===== config.mk =====
export PLATFORM = asap7
export DESIGN_NAME = axis_m_pkt
export DESIGN_NICKNAME = d
export VERILOG_FILES = /design/src/rtl/axis_m_pkt.sv
export SDC_FILE = /design/constraint.sdc
export NUM_CORES = 1
export LEC_CHECK = 0
export ABC_AREA = 1
export BUFFER_PORTS_ARGS = -buffer_cell BUFx3_ASAP7_75t_R
export CORE_MARGIN = 1
export CORE_UTILIZATION = 45
export CORNER = BC
export DETAILED_ROUTE_END_ITERATION = 16
export PLACE_DENSITY = 0.74
export SYNTH_ARGS = -nofsm -noshare
export SYNTH_HDL_FRONTEND = slang
export SYNTH_SLANG_ARGS = --single-unit

===== constraint.sdc =====
# times in ps, capacitances in fF
create_clock -name clk -period 354 [get_ports clk]
set_input_delay 35.4 -clock clk [delete_from_list [all_inputs] [get_ports clk]]
set_output_delay 35.4 -clock clk [all_outputs]
set_load 0.5 [all_outputs]

===== src/rtl/axis_m_pkt.sv =====
// AXI-stream master stage: buffers producer words in a small FIFO, tags each
// word with tlast from a runtime packet length, and counts sent packets.
module axis_m_pkt #(
    parameter int WIDTH = 32,
    parameter int DEPTH = 4,
    parameter int LEN_W = 16
) (
    input  logic             clk,
    input  logic             rst_n,
    input  logic             valid_in,
    input  logic [WIDTH-1:0] data_in,
    output logic             ready_out,
    input  logic [LEN_W-1:0] pkt_len,
    output logic [WIDTH-1:0] m_axis_tdata,
    output logic             m_axis_tvalid,
    input  logic             m_axis_tready,
    output logic             m_axis_tlast,
    output logic [LEN_W-1:0] beat_cnt,
    output logic [LEN_W-1:0] pkt_cnt,
    output logic             pkt_done
);
    localparam int AW = $clog2(DEPTH);
    localparam int CW = AW + 1;

    logic [WIDTH:0]   mem_q [DEPTH];
    logic [WIDTH:0]   mem_d [DEPTH];
    logic [AW-1:0]    wr_ptr_q, wr_ptr_d;
    logic [AW-1:0]    rd_ptr_q, rd_ptr_d;
    logic [CW-1:0]    cnt_q, cnt_d;
    logic [LEN_W-1:0] beat_cnt_q, beat_cnt_d;
    logic [LEN_W-1:0] len_q, len_d;
    logic [LEN_W-1:0] pkt_cnt_q, pkt_cnt_d;
    logic             pkt_done_q, pkt_done_d;

    logic             full, empty, push, pop, is_last;
    logic [WIDTH:0]   head;
    logic [LEN_W-1:0] eff_len;

    assign full          = (cnt_q == CW'(DEPTH));
    assign empty         = (cnt_q == '0);
    assign head          = mem_q[rd_ptr_q];
    assign ready_out     = ~full;
    assign m_axis_tvalid = ~empty;
    // Gate the head entry so a stale slot never shows on an idle bus.
    assign m_axis_tdata  = empty ? '0 : head[WIDTH-1:0];
    assign m_axis_tlast  = ~empty & head[WIDTH];
    assign push          = valid_in & ready_out;
    assign pop           = m_axis_tvalid & m_axis_tready;
    assign beat_cnt      = beat_cnt_q;
    assign pkt_cnt       = pkt_cnt_q;
    assign pkt_done      = pkt_done_q;

    // Length is latched on the first beat so mid-packet changes are ignored;
    // a length of 0 behaves like 1.
    assign eff_len = (beat_cnt_q == '0) ? pkt_len : len_q;
    assign is_last = (eff_len <= LEN_W'(1)) || (beat_cnt_q == eff_len - LEN_W'(1));

    always_comb begin
        mem_d      = mem_q;
        wr_ptr_d   = wr_ptr_q;
        rd_ptr_d   = rd_ptr_q;
        cnt_d      = cnt_q;
        beat_cnt_d = beat_cnt_q;
        len_d      = len_q;
        pkt_cnt_d  = pkt_cnt_q;
        pkt_done_d = 1'b0;

        if (push) begin
            mem_d[wr_ptr_q] = {is_last, data_in};
            wr_ptr_d        = wr_ptr_q + AW'(1);
            beat_cnt_d      = is_last ? '0 : beat_cnt_q + LEN_W'(1);
            if (beat_cnt_q == '0)
                len_d = pkt_len;
        end
        if (pop) begin
            rd_ptr_d = rd_ptr_q + AW'(1);
            if (head[WIDTH]) begin
                pkt_cnt_d  = pkt_cnt_q + LEN_W'(1);
                pkt_done_d = 1'b1;
            end
        end
        case ({push, pop})
            2'b10:   cnt_d = cnt_q + CW'(1);
            2'b01:   cnt_d = cnt_q - CW'(1);
            default: cnt_d = cnt_q;
        endcase
    end

    always_ff @(posedge clk or negedge rst_n) begin
        if (!rst_n) begin
            for (int i = 0; i < DEPTH; i++)
                mem_q[i] <= '0;
            wr_ptr_q   <= '0;
            rd_ptr_q   <= '0;
            cnt_q      <= '0;
            beat_cnt_q <= '0;
            len_q      <= '0;
            pkt_cnt_q  <= '0;
            pkt_done_q <= 1'b0;
        end else begin
            mem_q      <= mem_d;
            wr_ptr_q   <= wr_ptr_d;
            rd_ptr_q   <= rd_ptr_d;
            cnt_q      <= cnt_d;
            beat_cnt_q <= beat_cnt_d;
            len_q      <= len_d;
            pkt_cnt_q  <= pkt_cnt_d;
            pkt_done_q <= pkt_done_d;
        end
    end

endmodule


* Yosys cells after proc, flatten, opt, wreduce, memory -nomap -nowiden
Index checks and enable logic that the tools add are counted.
** Storage, ports and cells
- Bits in registers :: 188
- Bits of input ports :: 52
- Word-level logic and storage cells :: 51
** Cells by class
- Add/subtract/negate cells :: 7
- Magnitude comparators :: 4
- Eq/ne operators :: 4
- Mux-type cells :: 12
- Bitwise operators :: 7
- Reductions and logical operators :: 6
** Operators with widths (count)
- $bwmux W132 :: 1
- $mux W33 :: 3
- $bmux W33 S2 :: 1
- $demux W33 S2 :: 1
- $add A16 B1 Y16 const B :: 2
- $mux W16 :: 2
- $mux W32 :: 1
- $eq A16 B16 Y1 :: 1
- $le A16 B1 Y1 const B :: 1
- $logic_not A16 Y1 :: 1
- $sub A16 B1 Y16 const B :: 1
- $ge A3 B3 Y1 const B :: 2
- $not A2 Y3 :: 2
- $pmux W3 S2 :: 1
- $add A2 B1 Y2 const B :: 2
- $add A3 B1 Y3 const B :: 1
- $and A1 B1 Y1 :: 3
- $eq A3 B3 Y1 const B :: 1
- $logic_not A3 Y1 :: 1
- $lt A3 B1 Y1 const B :: 1
- $sub A3 B1 Y3 const B :: 1
- $eq A2 B1 Y1 const B :: 1
- $eq A2 B2 Y1 const B :: 1
- $mux W1 :: 2
- 5 further kinds :: 6

* Logic depth before layout (Yosys ltp)
Gate-level depths: netlist of run 1.
- Word-level depth :: 6
- Gate-level depth with buffers :: 19
- Gate-level depth less buffers :: 16

* Worst setup path after synthesis of run 1
No wires, ideal clock.
- Path kind :: reg2reg
- From :: reg beat_cnt_q[9] (netlist: beat_cnt[9])
- To :: reg beat_cnt_q[10] (netlist: beat_cnt[10])
- Library setup time :: 15.2 ps
- Data arrival time :: 320.4 ps
- Slack :: 18.4 ps
- Cell stages (with the launch flop) :: 18
- Path through :: DFFASRHQNx1 NAND2x1 NOR2x2 NAND2x2 INVx2 NAND2x2 BUFx6f OAI21x1 XOR2x2 INVx1 NAND3x1 NAND2x1 NAND2x1 NOR2x1 NAND2x1 OAI21x1 BUFx6f AOI21x1
** On the way
- Cells in the longest elaborated chain, start to end :: 6
- Elaborated cells between the ends (all ways) :: 8
** RTL lines
- from (decl) :: line 30 : logic [LEN_W-1:0] beat_cnt_q, beat_cnt_d;
- from (signal assigned) :: line 105 : beat_cnt_q <= beat_cnt_d;
- $logic_not A16 Y1 :: line 55 : assign eff_len = (beat_cnt_q == '0) ? pkt_len : len_q;
- $mux W16
- $sub A16 B1 Y16 :: line 56 : assign is_last = (eff_len <= LEN_W'(1)) || (beat_cnt_q == eff_len - LEN_W'(1));
- $eq A16 B16 Y1 :: line 56
- $logic_or A1 B1 Y1 :: line 56
- $mux W16 * :: line 71 : beat_cnt_d = is_last ? '0 : beat_cnt_q + LEN_W'(1);
Every way passes the cells marked *; elsewhere a longest branch is shown, timed or not.
A chain may end at the register's enable or synchronous reset.

* Worst setup path in the final report of run 1
- From :: reg beat_cnt_q[5] (netlist: beat_cnt[5])
- To :: reg beat_cnt_q[14] (netlist: beat_cnt[14])
The elaborated chain is that of the path after synthesis.

==> summary.md, run 1 <==
| Metric | Value |
|---|---|
| DR vias/cell | `6.86` |
| FP Rows | `70` |
| Area grow syn2layout | `19.9%` |
| Layout Nets | `1,612` |
| Slew Limit Headroom | `36.1%` |
| Setup WS pre-CTS | `5.65 ps` |
| Final antenna diode count | `0` |
| Post-DP Area | `187 um^2` |
| CP max FO | `14` |
| Hold Vio Cnt, Final | `0` |
| Clk sinks | `188` |
| Total die area | `449 um^2` |
| Total I/O pin count | `120` |
| Post-DP HPWL | `2.30 mm` |
| Cells after synthesis | `1,186` |
| Slew Limit Fails | `0` |
| Post-synthesis async set-or-reset flop share | `100%` |
| Vias | `11,700` |
| Final wirelength | `3.37 mm` |
| Clock tree buffer depth | `2` |
| PD cells | `29,000 nW/um^2` |
| Hold Path Class | `input pin to flip-flop` |
| DRT Pass-1 Iters | `3` |
| Clock skew | `4.76 ps` |
| Gpl congestion | `0.568` |
| DIE WIDTH | `21.2 um` |
| Die height | `21.2 um` |
| Worst-Margin Slew | `205 ps` |
| CP endpoint kind | `flip-flop` |
| Final instance area | `199 um^2` |
| Iteration-0 DRC Markers | `237` |
| CP required | `409 ps` |
| Htree depth | `4` |
| PortBufs | `119` |
| Mapped Avg Cell Area | `0.140 um^2` |
| Clock slew at reported path FFs | `15 ps` |
| Commonest cells post-synth | `AO21x1, NOR2x1, DFFASRHQNx1, INVx1, OAI21x1` |
| Initial Util | `45.9%` |
| F_max | `2.91 GHz` |
| Crit share post-route | `96.9%` |
| DR DRC count | `0` |
| Static leakage | `0.0997 uW` |
| CTS tree | `built` |
| Final core occ | `55.0%` |
| Max-cap violations | `0` |
| #FFs+latches synth | `188` |
| Yosys top cell area share | `43.0%` |
| Final Critical Period | `343 ps` |
| Drt wl/cell | `1.97 um` |
| Cell Area, Synth | `166 um^2` |
| Worst path setup slack after routing | `10.8 ps` |
| Tot Pwr | `5770 uW` |
| Max VDD drop | `9.81 mV` |
| Clock latency on the worst-skew pair | `65 ps` |
| Layout cell share with drive strength beyond 1 | `24.1%` |
| Yosys cell types | `31` |
| Setup total negative slack | `0 ps` |
| Root buffer cell | `BUFx4` |
| Critical Path AT | `399 ps` |
| Number of global-route vias before repair | `10,700` |
| First-pass GRT wire length | `5.38 mm` |
| Core ar. | `361 um^2` |
| Register area share after synthesis | `43.0%` |
| Largest net degree at the start of global routing | `73` |
| Critical path type | `flip-flop to flip-flop` |
| Post-synth top area cell | `DFFASRHQNx1` |
| Most frequent cell after synthesis | `AO21x1` |
| Post-DRT Antenna Nets | `0` |
| Status | `completed` |
| GRT Total Usage | `9.10%` |
| Syn. warnings | `1` |
| Ys flop type | `DFFASRHQNx1` |
| Num CTS Buffers | `17` |
| Area contributors post-synth | `DFFASRHQNx1, AO21x1, NOR2x1, OAI21x1, AOI21x1` |
| Grt ovf | `0` |
| Final setup viols | `0` |
| Critical path startpoint category | `flip-flop` |
## layer usage
metal  up-vias  GRT usage, %  part of all wire, %  wire length, um
M1        4433             -                    -                -
M2        6512          21.5                   37             1250
M3         690          18.7                   51             1700
M4          94          2.21                  9.8              331
M5           0          1.96                  2.4               81
M6           0             0                    0                0
M7           -             0                    0                0
## cell usage in the layout (no fill, tap or decap), types with 52 or more instances in the layout
cell	netlist	layout
INVx1	94	93
NAND2x1	53	52
AOI21x1	64	64
TIEHIx1	1	188
BUFx3	5	160
DFFASRHQNx1	188	188
AO21x1	282	282
OAI21x1	77	77
BUFx2	61	67
NOR2x1	201	201
## worst max-delay path, cell delays in order (launching register included)
cell and delay (ps):
DFFASRHQNx1 44, BUFx3 19, NAND2x1 8, NOR2x1 14
NAND2x2 12, BUFx6f 21, OAI21x1 18, OAI21x1 15
NAND2x1 20, NOR2x2 24, NAND2x2 19, OAI21x1 10
NAND2x1 15, NAND2x1 9, NOR2x1 9, NAND2x1 8
OAI21x1 25, BUFx6f 22, AOI21x1 8
## path summary, 6_finish.rpt
path | from | end | slack (ps) | depth (start not counted)
min | m_axis_tready | cnt_q[2] | 3 | 3
min reg2reg | mem_q[131] | mem_q[131] | 49 | 3
max reg2reg | beat_cnt[5] | beat_cnt[14] | 11 | 18
max in group asynchronous | rst_n | mem_q[24] | 228 | 4
max | beat_cnt[5] | beat_cnt[14] | 11 | 18
min in group asynchronous | rst_n | mem_q[59] | 6 | 3
## cells by family (layout without fill, tap and decap cells)
logic type	Yosys count	after routing	synth area share [%]
AO/OA/AOI/OAI	429	429	25.2
AND/OR/NAND/NOR	346	346	20.7
flip-flops	188	188	43.0
buffers and inverters	173	371	6.28
XOR/XNOR	49	49	4.76
other	1	188	0.0264
## timing repair
action	in CTS	in global routing
setup buffers	0	12
hold buffers	66	1
hold endpoints to repair	135	5
endpoints found under the setup margin	0	12
resized for setup	0	8
## cell type report
class	count	area [um^2]
clock buffers	19	3.78
clock inverters	11	1.79
fillers	1865	163
inverters	99	4.45
multi-input cells	824	84.2
flip-flops and latches	188	71.3
well taps	140	4.08
tie cells	188	8.22
repair buffers	242	21.0
## registers in the layout, indices dropped and copies added (netlist names)
name	cells
beat_cnt	16
pkt_done	1
wr_ptr_q	2
pkt_cnt	16
mem_q	132
cnt_q	3
rd_ptr_q	2
len_q	16
## stage by stage
| stage | std cells | hold WS [ps] |
|---|---|---|
| 5_1_grt | 1711 | 0.393 |
| 2_1_floorplan | 1373 | 18.5 |
| 6_report | 1711 | 2.90 |
| 3_3_place_gp | 1601 | 48.8 |
| 4_1_cts | 1697 | 0.402 |
| 3_5_place_dp | 1601 | 48.8 |
## where the power goes
part           switching, uW  internal [uW]
logic                   1890           1670
registers                283           1280
clock network            329            325
No activity file was read; power rests on OpenSTA's default activity.
==> run 2: changes to the inputs <==
- ABC_AREA: 1 -> unset
- CORE_UTILIZATION: 45 -> 50
- PLACE_DENSITY: 0.74 -> 0.8
==> run 2 against run 1 <==
Net effect:
- combinational power is 36% lower
- wire length is 4.8% lower
- flip-flop and latch count stayed put
==> summary.md, run 2 <==
| Metric | Value |
|---|---|
| Status | `completed` |
| Critical path cell sequence | `AND4x2 -> AND2x4 -> NAND2x1 -> AO21x1 -> XNOR2x2 -> XNOR2x2 -> OR5x1 -> OR4x2 -> AND3x2` |
| CTS tree | `built` |
| Slowest stage cell, crit path | `DFFASRHQNx1` |
| Grt ovf | `0 (unchanged)` |
| Critical Path Source | `beat_cnt[10]` |
| F_max | `2.93 GHz (+0.40%)` |
| GRT Total Usage | `10.2% (+1.1 points)` |
| Commonest cells post-synth | `DFFASRHQNx1, AO21x1, NOR2x1, INVx1, NAND2x1` |
| Yosys cell types | `37 (+19%)` |
| Most frequent cells in the layout | `DFFASRHQNx1, TIEHIx1, AO21x1` |
| Vias | `11,400 (-2.9%)` |
| Setup crit end | `beat_cnt[9]` |
| Worst-Margin Slew | `207 ps (+2.81 ps)` |
| Iteration-0 DRC Markers | `317 (+34%)` |
| Total die area | `386 um^2 (-14%)` |
| Critical path type | `flip-flop to flip-flop` |
| Part of the power in the clock network | `15.8% (+4.5 points)` |
| Layout cell share with drive strength beyond 1 | `31.5% (+7.4 points)` |
| Biggest register | `mem_q` |
| DR DRC count | `0 (unchanged)` |
| Register area share after synthesis | `45.7% (+2.8 points)` |
| R2r setup slk | `12 ps (about the same)` |
| #FFs+latches synth | `188 (unchanged)` |
| Post-DP Area | `176 um^2 (-5.7%)` |
| Post-synthesis async set-or-reset flop share | `100% (unchanged)` |
| DR vias/cell | `6.96 (+1.5%)` |
| Hold Vio Cnt, Final | `0 (unchanged)` |
| Slew Limit Headroom | `35.2% (-0.88 points)` |
| Clock skew | `5.14 ps (+0.387 ps)` |
| Total I/O pin count | `120 (unchanged)` |
| Critical path startpoint category | `flip-flop` |
| Max VDD drop | `6.77 mV (-31%)` |
| Clock latency on the worst-skew pair | `64 ps (about the same)` |
| Num CTS Buffers | `17 (unchanged)` |
| Critical Path AT | `400 ps (about the same)` |
| Clk sinks | `188 (unchanged)` |
| Final antenna diode count | `0 (unchanged)` |
| Critical R2R Launch | `beat_cnt[10]` |
| CP endpoint kind | `flip-flop` |
| Ys flop type | `DFFASRHQNx1` |
| Core ar. | `309 um^2 (-14%)` |
| Drt wl/cell | `1.96 um (-0.45%)` |
| Gpl congestion | `0.606 (+6.6%)` |
| Final instance area | `188 um^2 (-5.4%)` |
| Cells after synthesis | `1,125 (-5.1%)` |
| Static leakage | `0.0967 uW (-3.0%)` |
| Hold depth | `4 (+1)` |
| CTS Hold Bufs | `79 (+20%)` |
| Sequential fraction of design power | `33.9% (+6.9 points)` |
| FP Rows | `65 (-7.1%)` |
| Initial Util | `50.4% (+4.5 points)` |
| CP required | `412 ps (+3 ps)` |
| RSZ-0062 raised after global routing | `no` |
| Reg2reg path depth | `9 (-9)` |
| Area grow syn2layout | `20.7%` |
| Setup total negative slack | `0 ps (unchanged)` |
| Most frequent cell after synthesis | `DFFASRHQNx1` |
| PortBufs | `119 (unchanged)` |
| Max reg flops | `132 (unchanged)` |
| DIE WIDTH | `19.7 um (-7.3%)` |
| Crit share post-route | `96.6% (-0.39 points)` |
| Post-synth top area cell | `DFFASRHQNx1` |
| Syn. warnings | `1 (unchanged)` |
| Final wirelength | `3.20 mm (-4.8%)` |
| Post-DP HPWL | `2.20 mm (-4.2%)` |
| R2r endpoint | `beat_cnt[9]` |
| Clock tree buffer depth | `2 (unchanged)` |
| Total net switching power | `1570 uW (-37%)` |
| Hold Path Class | `input pin to flip-flop` |
| Worst hold slack | `5.34 ps (+2.44 ps)` |
| Final Critical Period | `342 ps (-1.38 ps)` |
| Cts repair resizes | `0 (unchanged)` |
| Mapped Avg Cell Area | `0.138 um^2 (-0.95%)` |
| CP max FO | `18 (+4)` |
| Cell Area, Synth | `156 um^2 (-6.0%)` |
| Tot Pwr | `4550 uW (-21%)` |
| Area contributors post-synth | `DFFASRHQNx1, AO21x1, NOR2x1, OA211x2, NAND2x1` |
| Die height | `19.7 um (-7.3%)` |
| Root buffer cell | `BUFx4` |
| Logic pwr share | `50.3% (-11 points)` |
| Internal power | `2980 uW (-9.0%)` |
| Yosys top cell area share | `45.7% (+2.8 points)` |
| Final setup viols | `0 (unchanged)` |
| DRT Pass-1 Iters | `4 (+1)` |
| CP max stage delay | `52 ps (+7 ps)` |
| Clock slew at reported path FFs | `16 ps (about the same)` |
| Slew Limit Fails | `0 (unchanged)` |
| CP dominant cell by count | `XNOR2x2` |
| Largest net degree at the start of global routing | `123 (+68%)` |
| Layout Nets | `1,545 (-4.2%)` |
| Number of global-route vias before repair | `10,400 (-2.4%)` |
| Setup bufs post-CTS | `0 (unchanged)` |
| Sw Ratio | `34.5% (-8.7 points)` |
| Post-DRT Antenna Nets | `0 (unchanged)` |
| PD cells | `24,200 nW/um^2 (-17%)` |
| First-pass GRT wire length | `5.17 mm (-3.9%)` |
| Max-cap violations | `0 (unchanged)` |
| Htree depth | `4 (unchanged)` |
==> run 2: cell families (layout without fill, tap and decap cells) <==
family | after synthesis | count (layout) | synth area share [%]
AO/OA/AOI/OAI | 326 | 326 | 21.3
AND/OR/NAND/NOR | 372 | 372 | 21.8
buffers and inverters | 200 | 394 | 7.29
flip-flops | 188 | 188 | 45.7
XOR/XNOR | 38 | 38 | 3.91
other | 1 | 188 | 0.0281
==> run 2: through the flow <==
stage	instances	util, %	setup WS, ps
floorplan	1312	-	34.5
detailed placement	1523	57.1	24.2
finish	1636	60.9	12.2
global route	1636	60.9	8.81
global placement	1523	57.1	28.0
CTS	1634	60.8	20.6
==> run 2: worst min path at each step <==
| stage | from | endpoint | slack (ps) |
|---|---|---|---|
| floorplan | rst_n | beat_cnt[0] | 18 |
| global placement | len_q[10] | len_q[10] | 45 |
| detailed placement | len_q[10] | len_q[10] | 46 |
| CTS | valid_in | len_q[12] | 0.2 |
| global route | pkt_len[15] | len_q[15] | 0.4 |
| finish | pkt_len[15] | len_q[15] | 5 |
==> run 2: cell type report <==
| class | count | area (um^2) |
|---|---|---|
| tie cells | 188 | 8.22 |
| fillers | 1534 | 121 |
| repair buffers | 236 | 20.2 |
| flip-flops and latches | 188 | 71.3 |
| clock buffers | 24 | 4.94 |
| inverters | 126 | 5.51 |
| well taps | 130 | 3.79 |
| clock inverters | 8 | 0.991 |
| multi-input cells | 736 | 73.2 |
==> run 2: power by group through the flow <==
| stage | Sequential (uW) | Clock, uW | Combinational [uW] |
|---|---|---|---|
| final | 1550 | 717 | 2290 |
| after global routing | 1570 | 749 | 2390 |
| after CTS | 1550 | 724 | 2290 |
| after detailed placement | 1560 | 0 | 2260 |
| after global placement | 1550 | 0 | 2240 |
| after floorplan | 1550 | 0 | 1740 |
==> run 2: worst max-delay path: cells and delay by family (launching register included) <==
kind             cells  cell delay (ps)
XOR/XNOR             2               48
flip-flops           1               52
AO/OA/AOI/OAI        1               31
AND/OR/NAND/NOR      6              196
==> run 2: metal layers <==
metal,up-vias,GRT usage (%),routed length [um]
M2,6231,23.9,1140
M6,0,0,0
M7,-,0,0
M3,747,21.0,1630
M4,91,2.35,339
M1,4315,-,-
M5,0,2.52,87
==> run 3: changes to the inputs <==
- PLACE_DENSITY: 0.8 -> unset
- PLACE_DENSITY_LB_ADDON: unset -> 0.2
==> run 3 against run 2 <==
Net effect:
- worst setup slack worse by 0.98 ps
- combinational power hardly changed
- hold slack worse by 2.9 ps
- final area is 0.25% lower
- core utilization is 0.15 points lower
- clock-buffer cell count is 3 lower
- via count is 0.47% lower
- sequential share of layout area is 0.094 points higher
- die area stayed put
==> summary.md, run 3 (synthesized netlist as in run 2, its figures left out) <==
| Metric | Value |
|---|---|
| Status | `completed` |
| Slew Limit Fails | `0 (unchanged)` |
| Critical path type | `flip-flop to flip-flop` |
| Hold Vio Cnt, Final | `0 (unchanged)` |
| Clock skew | `6.40 ps (+1.26 ps)` |
| Crit share post-route | `96.8% (+0.28 points)` |
| Area grow syn2layout | `20.4%` |
| DR DRC count | `0 (unchanged)` |
| Die height | `19.7 um (unchanged)` |
| Largest net degree at the start of global routing | `95 (-23%)` |
| Root buffer cell | `BUFx4` |
| Static leakage | `0.0962 uW (-0.55%)` |
| Worst hold slack | `2.46 ps (-2.88 ps)` |
| Drt wl/cell | `1.94 um (-0.94%)` |
| Post-DP HPWL | `2.11 mm (-4.2%)` |
| Final antenna diode count | `0 (unchanged)` |
| F_max | `2.92 GHz (-0.28%)` |
| Filler-free cell count of the finished design | `1,634 (-0.12%)` |
| Hold depth | `4 (unchanged)` |
| Clock latency on the worst-skew pair | `66 ps (+2 ps)` |
| Slew Limit Headroom | `50.1% (+15 points)` |
| CTS tree | `built` |
| Core ar. | `309 um^2 (unchanged)` |
| Final wirelength | `3.17 mm (-1.1%)` |
| Critical path cell sequence | `AND4x1 -> AND2x2 -> NAND2x1 -> AO21x1 -> OR4x1 -> AO221x1 -> OR5x1 -> OR4x2 -> AND4x2` |
| DIE WIDTH | `19.7 um (unchanged)` |
| Reg2reg path depth | `9 (unchanged)` |
| Max VDD drop | `7.50 mV (+11%)` |
| First-pass GRT wire length | `5.11 mm (-1.2%)` |
| Initial Util | `50.4% (unchanged)` |
| Layout Nets | `1,545 (unchanged)` |
| Htree depth | `4 (unchanged)` |
| Clk sinks | `188 (unchanged)` |
| Iteration-0 DRC Markers | `318 (+0.32%)` |
| GRT Total Usage | `10.1% (-0.073 points)` |
| Biggest register | `mem_q` |
| DR vias/cell | `6.93 (-0.34%)` |
| PortBufs | `119 (unchanged)` |
| Slowest stage cell, crit path | `DFFASRHQNx1` |
| Post-DRT Antenna Nets | `0 (unchanged)` |
| Critical path startpoint category | `flip-flop` |
| CP max stage delay | `50 ps (-2 ps)` |
| Critical Path AT | `405 ps (+5 ps)` |
| Hold Path Class | `input pin to flip-flop` |
| Layout cell share with drive strength beyond 1 | `31.4% (-0.091 points)` |
| Clock slew at reported path FFs | `17 ps (about the same)` |
| Final Critical Period | `343 ps (+0.976 ps)` |
| Num CTS Buffers | `17 (unchanged)` |
| Total I/O pin count | `120 (unchanged)` |
| CP endpoint kind | `flip-flop` |
| Gpl congestion | `0.609 (+0.51%)` |
| Cts repair resizes | `0 (unchanged)` |
| Grt ovf | `0 (unchanged)` |
| CP required | `417 ps (+4 ps)` |
| RSZ-0062 raised after global routing | `no` |
| CP max FO | `18 (unchanged)` |
| Max-cap violations | `0 (unchanged)` |
| Most frequent cells in the layout | `DFFASRHQNx1, TIEHIx1, AO21x1` |
| Final instance area | `188 um^2 (-0.25%)` |
| Total die area | `386 um^2 (unchanged)` |
| Final setup viols | `0 (unchanged)` |
| DRT Pass-1 Iters | `4 (unchanged)` |
| Clock tree buffer depth | `2 (unchanged)` |
| Setup total negative slack | `0 ps (unchanged)` |
| Post-DP Area | `176 um^2 (about the same)` |
| Fillers | `1,732 (+13%)` |
| Placed insts | `1,524 (+0.066%)` |
| FP Rows | `65 (unchanged)` |
| Max reg flops | `132 (unchanged)` |
| Vias | `11,300 (-0.47%)` |
| Worst-Margin Slew | `160 ps (-47.7 ps)` |
| PD cells | `23,800 nW/um^2 (-1.5%)` |
| Number of global-route vias before repair | `10,200 (-2.1%)` |
==> run 3: metrics by stage <==
| step | setup slack [ps] | total power, uW | utilization, % |
|---|---|---|---|
| floorplan | 34.5 | 3280 | - |
| global placement | 21.3 | 3780 | 57.0 |
| detailed placement | 18.2 | 3800 | 57.0 |
| CTS | 16.2 | 4490 | 60.7 |
| global route | 0.938 | 4630 | 60.7 |
| finish | 11.2 | 4470 | 60.7 |
==> run 3: final timing paths <==
kind                              from      endpoint  slack [ps]
setup / recovery           beat_cnt[1]  beat_cnt[10]          11
hold / removal             pkt_len[13]     len_q[13]           2
setup reg to reg           beat_cnt[1]  beat_cnt[10]          11
hold reg to reg              len_q[10]     len_q[10]          44
max in group asynchronous        rst_n     mem_q[84]         290
min in group asynchronous        rst_n     mem_q[94]           7
==> run 3: per-layer routing <==
metal  wire [um]  vias up  global-route usage (%)
M6             0        0                       0
M1             -     4313                       -
M3          1610      657                    20.9
M4           296       73                    2.34
M5            61        0                    2.00
M7             0        -                       0
M2          1200     6288                    24.2
==> run 3: timing repair <==
item                      CTS  global route
setup buffers               0             0
hold buffers               79             1
hold endpoints to repair  173             2
==> run 3: final cells by class <==
class                      count  area, um^2  share of cell area, %
clock buffer                  21        4.24                   2.26
tap                          130        3.79                   2.02
multi-input combinational    736        73.2                   39.0
timing repair buffer         236        20.1                   10.7
inverter                     126        5.51                   2.94
sequential                   188        71.3                   38.0
tie                          188        8.22                   4.38
clock inverter                 9        1.33                  0.707
==> run 3: worst max-delay path: cells and delay by family, from the launching register on <==
kind / cells / cell delay (ps)
compound gates: 2 / 48
flops: 1 / 50
simple gates: 7 / 231
==> run 3: power breakdown <==
group | leakage (uW) | switching [uW] | total, uW | internal, uW
registers | 0.0217 | 287 | 1540 | 1250
logic | 0.0697 | 963 | 2260 | 1300
clock network | 0.00476 | 313 | 668 | 355
